<file path="src/rtl/ysyx_22040895_ifu_pkg.sv">
// ysyx_22040895_ifu_pkg: shared fetch-stage types, widths and opcode constants
package ysyx_22040895_ifu_pkg;
  typedef enum logic [1:0] {S_REQ, S_WAIT, S_DROP, S_HOLD} state_t;
  localparam int XLEN_DEF = 64;
  localparam int ILEN_DEF = 32;
  localparam int IMM1_LEN = 12;
  localparam int IMM2_LEN = 20;
  localparam logic [63:0] RESET_PC_DEF = 64'h0000_0000_8000_0000;
  localparam logic [6:0] OP_LUI = 7'b0110111;
  localparam logic [6:0] OP_AUIPC = 7'b0010111;
endpackage

</file>
<file path="src/rtl/ysyx_22040895_predec.sv">
// ysyx_22040895_predec: raw immediate fields and immediate select feeding sext
module ysyx_22040895_predec
  import ysyx_22040895_ifu_pkg::*;
(
  input  logic [31:0]         inst,
  output logic [IMM1_LEN-1:0] imm1,
  output logic [IMM2_LEN-1:0] imm2,
  output logic                immsel
);
  // U-type (LUI/AUIPC) selects the 20-bit immediate, everything else the 12-bit one
  always_comb begin
    imm1 = inst[31:20];
    imm2 = inst[31:12];
    immsel = !(inst[6:0] == OP_LUI || inst[6:0] == OP_AUIPC);
  end
endmodule

</file>
<file path="src/rtl/ysyx_22040895_ifu.sv">
// ysyx_22040895_ifu: single-outstanding instruction fetch with a one-entry output buffer
module ysyx_22040895_ifu
  import ysyx_22040895_ifu_pkg::*;
#(
  parameter int XLEN = XLEN_DEF,
  parameter int ILEN = ILEN_DEF,
  parameter logic [XLEN-1:0] RESET_PC = XLEN'(RESET_PC_DEF)
) (
  input  logic                clk,
  input  logic                rst,
  output logic                imem_req_o,
  output logic [XLEN-1:0]     imem_addr_o,
  input  logic                imem_gnt_i,
  input  logic                imem_rvalid_i,
  input  logic [ILEN-1:0]     imem_rdata_i,
  input  logic                redirect_i,
  input  logic [XLEN-1:0]     redirect_pc_i,
  output logic                inst_valid_o,
  input  logic                inst_ready_i,
  output logic [ILEN-1:0]     inst_o,
  output logic [XLEN-1:0]     pc_o,
  output logic [IMM1_LEN-1:0] imm1_o,
  output logic [IMM2_LEN-1:0] imm2_o,
  output logic                immsel_o
);
  state_t state;
  logic [XLEN-1:0] pc;
  assign imem_req_o = state == S_REQ && !rst;
  assign imem_addr_o = pc;
  // fetch FSM; a redirect overrides everything and turns any in-flight request into a drop
  always_ff @(posedge clk) begin
    if (rst) begin
      pc <= RESET_PC;
      state <= S_REQ;
      inst_valid_o <= 1'b0;
      inst_o <= '0;
      pc_o <= '0;
    end else if (redirect_i) begin
      pc <= redirect_pc_i & ~XLEN'(3);
      inst_valid_o <= 1'b0;
      state <= state == S_REQ ? (imem_gnt_i ? S_DROP : S_REQ) :
               state == S_HOLD ? S_REQ : (imem_rvalid_i ? S_REQ : S_DROP);
    end else begin
      case (state)
        S_REQ: if (imem_gnt_i) state <= S_WAIT;
        S_WAIT: if (imem_rvalid_i) begin
          inst_o <= imem_rdata_i;
          pc_o <= pc;
          inst_valid_o <= 1'b1;
          pc <= pc + XLEN'(4);
          state <= S_HOLD;
        end
        S_HOLD: if (inst_ready_i && inst_valid_o) begin
          inst_valid_o <= 1'b0;
          state <= S_REQ;
        end
        default: if (imem_rvalid_i) state <= S_REQ;
      endcase
    end
  end
  ysyx_22040895_predec u_predec (
    .inst(inst_o[31:0]),
    .imm1(imm1_o),
    .imm2(imm2_o),
    .immsel(immsel_o)
  );
endmodule
</file>
<file path="config.mk">
export PLATFORM = ihp-sg13g2
export DESIGN_NAME = ysyx_22040895_ifu
export DESIGN_NICKNAME = d
export VERILOG_FILES = /design/src/rtl/ysyx_22040895_ifu_pkg.sv /design/src/rtl/ysyx_22040895_predec.sv /design/src/rtl/ysyx_22040895_ifu.sv
export SDC_FILE = /design/constraint.sdc
export NUM_CORES = 1
export LEC_CHECK = 0
export BUFFER_PORTS_ARGS = -buffer_cell sg13g2_buf_4
export CORE_AREA = 22 22 241 244
export CTS_BUF_LIST = sg13g2_buf_2 sg13g2_buf_4 sg13g2_buf_8
export DETAILED_ROUTE_END_ITERATION = 7
export DIE_AREA = 0 0 263 266
export GPL_TIMING_DRIVEN = 0
export HOLD_SLACK_MARGIN = 0.15
export PLACE_DENSITY = 0.65
export SYNTH_ARGS = -nofsm -noshare
export SYNTH_HDL_FRONTEND = slang
export SYNTH_HIERARCHICAL = 1
export SYNTH_SLANG_ARGS = --single-unit
</file>
<file path="constraint.sdc">
create_clock -name clk -period 1.2 [get_ports clk]
set_input_delay 0.12 -clock clk [delete_from_list [all_inputs] [get_ports clk]]
set_output_delay 0.12 -clock clk [all_outputs]
set_load 0.01 [all_outputs]
</file>
==> flow_metrics.tcl, run 1 <==
set metrics [dict create \
    status "finished, violations left" \
    violations "max-fanout violations, negative setup slack" \
    synth_sequential_area_ratio_pct 49.8 \
    die_area_um2 70000 \
    p_comb_share_pct 10.9 \
    synth_comb_area_leader "simple AND/OR/NAND/NOR gates" \
    slew_violations 0 \
    share_seq_of_total_power_pct 54.1 \
    cts_tree "built" \
    grt_pass1_wl_um 80000 \
    max-slew-margin-rel_pct 88.0 \
    power_density_nw_per_um2 492 \
    dp_hpwl_um 41800 \
    final_common_cell "buf_4" \
    synth_compound_area_share_pct 10.0 \
    p_sw_share_pct 18.9 \
    antenna_found_initial 0 \
    worstHoldPathType "in -> reg" \
    clock_path_buffers 3 \
    grt_overflow 0 \
    reg2reg_to "imem_addr_o[61]" \
    clockPowerShare_pct 35.0 \
    taps 0 \
    power_leakage_uw 1.50 \
    cp.required_ps 1080 \
    cp-endpoint "imem_addr_o[33]" \
    synthXorXnorAreaFrac_pct 1.95 \
    vias_per_cell 5.49 \
    min_from "imem_rvalid_i" \
    synth_area_per_cell_um2 15.4 \
    cp-start-kind "flop" \
    fp.dieH_um 266 \
    fanout_violations 1 \
    end_kind "output pin" \
    crit_type "reg -> out" \
    rsz0062_at_grt "yes" \
    synth_area_um2 15700 \
    cts_num_sinks 159 \
    synth_cell_types 35 \
    syn_inst 1017 \
    ir_worst_vdd_mv 24.6 \
    grt_pass1_vias 10000 \
    synth-main-ff-cell "dfrbpq_1" \
    core_area_um2 48000 \
    wire_per_inst_um 31.7 \
    io_buffer_count 288 \
    synth-simple-area-share_pct 28.6 \
    cts_buffers 49 \
    max_freq_ghz 0.654 \
    start_util_pct 32.6 \
    drt_drc_violations_left 0 \
    path_clk_slew_ps 30 \
    ioPinCount 297 \
    worstSetupStartpoint "imem_addr_o[33]" \
    ant_nets 0 \
    r2r-start "imem_addr_o[52]" \
    layout-drive-gt1-share_pct 41.6 \
    setup_violations 149 \
    ys_ff_latch 159 \
    firstDrtPassIters 5 \
    die_w_um 263 \
    dp_slack_ps -982 \
    area_delta_synth_final_pct 80.6 \
    finClkSkew_ps 9.55 \
    rows 58 \
    drt_iter0_drc 509 \
    synth_warnings 4 \
    setup_slack_ps -329 \
    fin_crit_sh_pct 127 \
    worstRegToRegCells 7 \
    grt_usage_pct 10.3 \
    min_period_ps 1530 \
    vias 9808 \
    fin_hold_ws_ps 174 \
    hold_violations 0 \
    gp_congestion 0.582 \
    synth_mux_area_share_pct 1.40 \
    r2r_slack_ps -320 \
    finalPower_uw 13900 \
    insertion_delay_ps 310 \
    wl_um 56600 \
    drv_cap 0 \
    arrival_ps 1410 \
    nNetsFinal 1883 \
    crit_path_max_fanout 2 \
    worst_pin_slew_ps 302 \
    grt_max_degree 17 \
    power.switching_uw 2630 \
    antenna_cells 0 \
    final_cell_mix "buf_4, buf_1, tiehi" \
    root_buffer "buf_8" \
    p_int_uw 11300 \
    cts.htree.levels 5 \
]
[cell type report]
| class | instances | area, um2 |
|---|---|---|
| fillers | 2534 | 19700 |
| tie cells | 163 | 1180 |
| clock buffers | 54 | 1200 |
| clock inverters | 1 | 5.44 |
| inverters | 17 | 92.5 |
| multi-input cells | 704 | 7890 |
| repair buffers | 564 | 8400 |
| plain buffers | 123 | 1650 |
| flip-flops and latches | 159 | 7840 |
[cells in the mapped netlist, drive strengths merged, types with 17 or more instances]
cell type,n,area share [%]
o21ai,18,1.0
nand3,31,1.8
nand4,18,1.3
nand2,238,11
dfrbpq,159,50
or2,26,1.5
inv,17,0.59
buf,135,7.6
nor4,44,3.4
and4,30,2.8
a21oi,144,8.3
nor2,38,1.8
nor3,28,1.7
[worst min-delay path by stage]
| stage | end | slack (ps) | cells past startpoint |
|---|---|---|---|
| after global placement | pc_o[4] | 290 | 2 |
| after floorplan | inst_o[0] | 230 | 2 |
| after detailed placement | inst_o[6] | 290 | 3 |
| after global routing | state[1] | 160 | 5 |
| final | state[1] | 170 | 4 |
| after CTS | state[1] | 150 | 4 |
[metrics by stage]
stage | setup TNS, ps | cell area (um2) | utilization (%) | cells
after floorplan | -3900 | 17100 | - | 1178
after global placement | -55720 | 21300 | 44.4 | 1466
after detailed placement | -87640 | 21800 | 45.5 | 1537
after CTS | -14990 | 26800 | 55.8 | 1739
after global routing | -31510 | 28300 | 58.9 | 1785
final | -21990 | 28300 | 58.9 | 1785
[power groups by stage]
stage	registers [uW]	logic, uW	clock network, uW
finish	7520	1520	4860
global route	7540	1640	5170
CTS	7520	1400	4910
detailed placement	7580	1070	0
global placement	7570	1010	0
floorplan	7550	432	0
[critical path, cell delays in order, from the launching register on]
cell and delay, ps:
dfrbpq_2 190, buf_1 70, buf_1 70, buf_1 70, buf_1 70, buf_1 70, buf_1 70, buf_1 60
buf_1 60, buf_1 70, buf_1 70, buf_1 70, buf_2 80, buf_8 70
[sequential cells by signal, summed over array words and instances (netlist names)]
name	flops
state	2
pc_o	62
imem_addr_o	62
inst_valid_o	1
inst_o	32
[kinds of logic (layout without fill, tap and decap cells)]
logic type | Yosys count | in the layout
AO/OA/AOI/OAI | 170 | 170
other | 2 | 163
multiplexers | 11 | 11
flip-flops | 159 | 159
XOR/XNOR | 21 | 21
buffers and inverters | 152 | 759
AND/OR/NAND/NOR | 502 | 502
[layer usage]
metal | GRT usage (%) | share of wire [%] | up-vias | routed length (um)
Metal2 | 25.5 | 53 | 4633 | 29800
Metal4 | 0 | 2.7 | 4 | 1540
Metal5 | 0 | 0.065 | - | 37
Metal1 | - | - | 4936 | -
Metal3 | 16.6 | 45 | 235 | 25200
[what timing repair did]
action,CTS,global route
setup endpoints to repair,153,150
gates resized for setup,267,192
setup buffers,60,53
hold buffers,97,0
pin swaps,58,126
endpoints found under the hold margin,97,0
(Power assumes the default switching activity.)
==> inputs of run 2 (changes only) <==
--- a/config.mk
+++ b/config.mk
@@ -12,7 +12,7 @@
 export DIE_AREA = 0 0 263 266
 export GPL_TIMING_DRIVEN = 0
 export HOLD_SLACK_MARGIN = 0.15
-export PLACE_DENSITY = 0.65
+export PLACE_DENSITY_LB_ADDON = 0.1
 export SYNTH_ARGS = -nofsm -noshare
 export SYNTH_HDL_FRONTEND = slang
 export SYNTH_HIERARCHICAL = 1
==> run 2 against run 1 <==
The flow still finishes with violations (max-fanout violations, negative setup slack). Via count decreased by 3.0%. Highest routed layer is now Metal4. Setup slack got worse by 4.4 ps. Flip-flop and latch count unchanged. Final cell count decreased by 0.90%. Combinational power about the same. Register-to-register slack about the same. Clock skew decreased by 0.94 ps. Largest cell class unchanged. Wire length decreased by 1.0%. Cell area increased by 2.7%. Sequential share of layout area decreased by 0.77 points. Non-clock buffer count decreased by 14. Count of clock-buffer cells in the layout decreased by 2.
==> flow_metrics.tcl, run 2 (synthesis results as in run 1) <==
set metrics [dict create \
    status "finished, violations left" \
    violations "max-fanout violations, negative setup slack" \
    layout-drive-gt1-share_pct 44.7 \
    clock_path_buffers 3 \
    antenna_cells 0 \
    end_kind "flop" \
    final_cell_mix "buf_4, tiehi, buf_1" \
    power.switching_uw 2570 \
    p_comb_share_pct 11.1 \
    slew_violations 0 \
    hold_depth 4 \
    p_int_uw 11300 \
    die_area_um2 70000 \
    share_seq_of_total_power_pct 54.4 \
    worst_pin_slew_ps 331 \
    max_freq_ghz 0.652 \
    grt_usage_pct 10.3 \
    clockPowerShare_pct 34.5 \
    final-seq-area_um2 7830 \
    nNetsFinal 1869 \
    ant_nets 0 \
    io_buffer_count 288 \
    gp_congestion 0.570 \
    fin_hold_ws_ps 194 \
    wire_per_inst_um 31.7 \
    vias_per_cell 5.38 \
    start_util_pct 32.6 \
    grt_pass1_vias 10200 \
    crit_type "reg -> reg" \
    cp.required_ps 1380 \
    placed_area_um2 21800 \
    ioPinCount 297 \
    p_sw_share_pct 18.6 \
    vias 9511 \
    max-slew-margin-rel_pct 86.8 \
    insertion_delay_ps 310 \
    grt_overflow 0 \
    r2r-start "imem_addr_o[42]" \
    fillCellCount 2516 \
    min_period_ps 1530 \
    fp.dieH_um 266 \
    cp-start-kind "flop" \
    worstHoldPathType "in -> reg" \
    setup_slack_ps -333 \
    multi_input_area_um2 8060 \
    path_clk_slew_ps 30 \
    wl_um 56000 \
    finalPower_uw 13800 \
    area_delta_synth_final_pct 85.5 \
    root_buffer "buf_8" \
    min_from "rst" \
    ir_worst_vdd_mv 11.0 \
    power_leakage_uw 1.47 \
    worstRegToRegCells 10 \
    reg2reg_to "imem_addr_o[52]" \
    grt_pass1_wl_um 79700 \
    firstDrtPassIters 4 \
    cts_tree "built" \
    finalInstanceArea_um2 29000 \
    dp_slack_ps -969 \
    finClkSkew_ps 8.61 \
    rows 58 \
    taps 0 \
    cts_buffers 49 \
    whs_endpoint "imem_addr_o[27]" \
    hold_violations 0 \
    grt_max_degree 17 \
    crit_path_max_fanout 8 \
    drt_drc_violations_left 0 \
    drv_cap 0 \
    cts_num_sinks 159 \
    final.setup.tns_ps -23730 \
    r2r_slack_ps -330 \
    worstSetupStartpoint "imem_addr_o[42]" \
    setup_violations 153 \
    core_area_um2 48000 \
    fanout_violations 1 \
    power_density_nw_per_um2 477 \
    cts.htree.levels 5 \
    dp_hpwl_um 41800 \
    drt_iter0_drc 480 \
    die_w_um 263 \
    arrival_ps 1710 \
    antenna_found_initial 0 \
    final_common_cell "buf_4" \
    rsz0062_at_grt "yes" \
    fin_crit_sh_pct 128 \
]
run 2: changes by cell type in the layout (fill, tap and decap cells not counted), moves of 6 or more:
cell | previous run | this run
nand2_1 | 148 | 127
nand2_2 | 90 | 111
a21oi_1 | 44 | 29
buf_16 | 33 | 53
a21oi_2 | 100 | 115
buf_1 | 178 | 148
buf_2 | 42 | 36
run 2: worst max-delay path, cell delays in order, from the launching register on:
cell,delay (ps)
dfrbpq_1,200
buf_8,100
nand4_1,100
buf_2,120
or2_1,110
buf_2,100
buf_4,90
buf_2,150
nor4_2,180
and4_1,210
nor4_2,50
run 2: what timing repair did:
action,in CTS,in global routing
hold buffers,98,0
endpoints found under the setup margin,151,157
pin swaps,98,109
hold endpoints to repair,97,0
setup buffers,68,33
gates resized for setup,351,179
run 2: final cells by class:
class	count	share of cell area, %
inverters	17	0.319
plain buffers	120	5.87
clock buffers	52	4.07
tie cells	163	4.07
clock inverters	1	0.0187
flip-flops and latches	159	27.0
multi-input cells	704	27.7
repair buffers	553	30.9
run 2: power groups by stage:
stage	logic [uW]	clock network, uW	registers (uW)
after detailed placement	1070	0	7580
after global placement	1020	0	7580
after CTS	1490	4850	7520
final	1540	4770	7530
after floorplan	432	0	7550
after global routing	1660	5070	7550
run 2: worst max path at each step:
stage	slack, ps	cells after the start	end
2_1_floorplan	-140	9	imem_addr_o[39]
3_3_place_gp	-560	6	imem_addr_o[15]
3_5_place_dp	-970	11	imem_addr_o[52]
4_1_cts	-330	11	imem_addr_o[52]
5_1_grt	-420	11	imem_addr_o[52]
6_report	-330	10	imem_addr_o[52]
run 2: stage by stage:
step,util (%),instances
detailed placement,45.5,1537
global route,60.5,1769
CTS,58.0,1750
global placement,44.4,1466
finish,60.5,1769
floorplan,-,1178
run 2: routing by layer:
layer   part of all wire, %  GRT usage [%]  wire [um]
Metal2                   52           24.7      29000
Metal3                   46           17.1      25900
Metal4                  2.0         0.0252       1110
Metal5                    0              0          0
==> inputs of run 3 (changes only) <==
--- a/config.mk
+++ b/config.mk
@@ -5,11 +5,12 @@
 export SDC_FILE = /design/constraint.sdc
 export NUM_CORES = 1
 export LEC_CHECK = 0
+export ABC_AREA = 1
 export BUFFER_PORTS_ARGS = -buffer_cell sg13g2_buf_4
-export CORE_AREA = 22 22 241 244
+export CORE_AREA = 22 22 235 238
 export CTS_BUF_LIST = sg13g2_buf_2 sg13g2_buf_4 sg13g2_buf_8
 export DETAILED_ROUTE_END_ITERATION = 7
-export DIE_AREA = 0 0 263 266
+export DIE_AREA = 0 0 257 260
 export GPL_TIMING_DRIVEN = 0
 export HOLD_SLACK_MARGIN = 0.15
 export PLACE_DENSITY_LB_ADDON = 0.1
==> run 3 against run 2 <==
The flow still finishes with violations (max-fanout violations, negative setup slack). Combinational power rose by 13%. Global-route usage rose by 0.23 points. Register-to-register slack worse by 1000 ps. Synthesized cell count is 2.8% lower. Total power increased by 1.8%. Cell area decreased by 9.1%. Largest cell class unchanged. Largest power group unchanged.
==> flow_metrics.tcl, run 3 <==
set metrics [dict create \
    status "finished, violations left" \
    violations "max-fanout violations, negative setup slack" \
    wire_per_inst_um 30.8 \
    finClkSkew_ps 4.97 \
    core_area_um2 45000 \
    vias_per_cell 5.31 \
    p_comb_share_pct 12.4 \
    ir_worst_vdd_mv 12.7 \
    grt_pass1_vias 9842 \
    insertion_delay_ps 310 \
    taps 0 \
    dp_slack_ps -1960 \
    syn_inst 989 \
    rsz0062_at_grt "yes" \
    cp.required_ps 1380 \
    finalInstanceArea_um2 26400 \
    p_int_uw 11400 \
    end_kind "flop" \
    worstRegToRegCells 18 \
    drv_cap 0 \
    grt_overflow 0 \
    synth_area_per_cell_um2 15.0 \
    share_seq_of_total_power_pct 54.0 \
    final_common_cell "buf_4" \
    max-slew-margin-rel_pct 86.9 \
    ys_ff_latch 159 \
    die_w_um 257 \
    vias 9209 \
    clock_path_buffers 3 \
    worstHoldPathType "in -> reg" \
    cts.htree.levels 5 \
    yosysMostFrequentCell "dfrbpq_1" \
    gp_congestion 0.565 \
    layout-drive-gt1-share_pct 32.1 \
    synth_sequential_area_ratio_pct 52.6 \
    synth-main-ff-cell "dfrbpq_1" \
    yosysTopAreaCellShare_pct 52.6 \
    dp_hpwl_um 41600 \
    power.switching_uw 2650 \
    p_sw_share_pct 18.8 \
    ioPinCount 297 \
    setup_slack_ps -1360 \
    die_area_um2 66800 \
    r2r_slack_ps -1360 \
    worst_pin_slew_ps 330 \
    final-seq-area_um2 7800 \
    min_period_ps 2560 \
    antenna_cells 0 \
    max_freq_ghz 0.391 \
    yosys-top-cells-area "dfrbpq_1, a21oi_1, o21ai_1" \
    placed_area_um2 20700 \
    nNetsFinal 1836 \
    power_density_nw_per_um2 534 \
    path_clk_slew_ps 30 \
    final.setup.tns_ps -54600 \
    drt_iter0_drc 481 \
    finalPower_uw 14100 \
    r2r-start "imem_addr_o[2]" \
    area_delta_synth_final_pct 78.3 \
    fp.dieH_um 260 \
    cts_buffers 49 \
    grt_pass1_wl_um 77800 \
    ant_nets 0 \
    cts_num_sinks 159 \
    fanout_violations 1 \
    synth_common_cells "dfrbpq_1, a21oi_1, inv_1" \
    power_leakage_uw 1.41 \
    wl_um 53400 \
    worstSetupStartpoint "imem_addr_o[2]" \
    final_cell_mix "buf_4, tiehi, dfrbpq_1" \
    reg2reg_to "imem_addr_o[62]" \
    synth_cell_types 32 \
    antenna_found_initial 0 \
    multi_input_area_um2 5850 \
    crit_path_max_fanout 3 \
    clockPowerShare_pct 33.6 \
    fin_crit_sh_pct 213 \
    fillCellCount 2439 \
    setup_violations 138 \
    rows 56 \
    drt_drc_violations_left 0 \
    hold_violations 0 \
    grt_max_degree 17 \
    cts_tree "built" \
    cp-start-kind "flop" \
    start_util_pct 32.9 \
    yosysTopAreaCell "dfrbpq_1" \
    slew_violations 0 \
    arrival_ps 2730 \
    grt_usage_pct 10.5 \
    root_buffer "buf_8" \
    firstDrtPassIters 5 \
    synth_area_um2 14800 \
    cp-endpoint "imem_addr_o[62]" \
    synth_warnings 4 \
    io_buffer_count 289 \
    crit_type "reg -> reg" \
]
==> run 3: cell count changes in the layout (fill, tap and decap cells not counted), sizes merged, moves of 30 or more <==
| cell | change |
|---|---|
| buf | -48 |
| o21ai | +88 |
| and4 | -30 |
| nand2 | -146 |
| inv | +109 |
| a22oi | +47 |
| nor4 | -43 |
==> run 3: final cells by class <==
| cell class | count | area share [%] |
|---|---|---|
| inverter | 126 | 2.85 |
| clock inverter | 1 | 0.0206 |
| multi-input combinational | 608 | 22.1 |
| tie | 163 | 4.48 |
| sequential | 159 | 29.5 |
| buffer | 92 | 5.13 |
| timing repair buffer | 535 | 31.4 |
| clock buffer | 50 | 4.41 |
==> run 3: worst max-delay path: stages (launching register included) <==
cell      delay [ps]
dfrbpq_2         190
nand2_2           70
nor3_2           120
nand4_1          210
nor3_2           160
nand4_1          180
nor3_2           160
nand3_1          140
buf_2            110
nor3_2            90
buf_1            110
nand3_1          110
nor3_2           130
nand3_1          150
nor3_2           180
nand4_1          130
nand2_1           80
nand2_2           50
a21oi_2           60
==> run 3: worst min-delay path by stage <==
| stage | cells after the start | to | from | slack [ps] |
|---|---|---|---|---|
| 6_report | 4 | inst_o[14] | rst | 150 |
| 5_1_grt | 4 | inst_o[14] | rst | 160 |
| 4_1_cts | 3 | pc_o[49] | rst | 170 |
| 3_5_place_dp | 3 | inst_o[16] | imem_rdata_i[16] | 290 |
| 3_3_place_gp | 3 | inst_o[19] | imem_rdata_i[19] | 290 |
| 2_1_floorplan | 2 | inst_o[14] | imem_rdata_i[14] | 220 |
==> run 3: metrics by stage <==
stage,instances,utilization (%),hold WS (ps)
after floorplan,1150,-,219
after global placement,1439,45.1,285
after detailed placement,1495,46.0,286
after CTS,1762,57.2,172
after global routing,1734,58.7,164
final,1734,58.7,150
==> run 3: repair_timing <==
action	4_1_cts	5_1_grt
setup endpoints to repair	157	156
resized for setup	195	130
hold buffers	96	2
endpoints found under the hold margin	95	6
setup buffers	122	47
pin swaps	29	66
==> run 3: routing by layer <==
layer	track usage, %	wire length (um)
Metal2	25.7	27900
Metal3	17.0	24300
Metal4	0.206	1190
Metal5	0	10
==> run 3: cells by family after synthesis <==
logic type | Yosys count | synth area share, %
compound gates | 322 | 20.7
simple gates | 283 | 16.3
buf+inv | 220 | 10.0
flops | 159 | 52.6
xor+xnor | 3 | 0.294
other cells | 2 | 0.0980
==> run 3: power by group through the flow <==
stage	Sequential, uW	Combinational, uW	Clock [uW]
detailed placement	7670	1280	0
global placement	7660	1220	0
floorplan	7670	482	0
finish	7610	1740	4740
CTS	7610	1660	4800
global route	7630	1890	5020
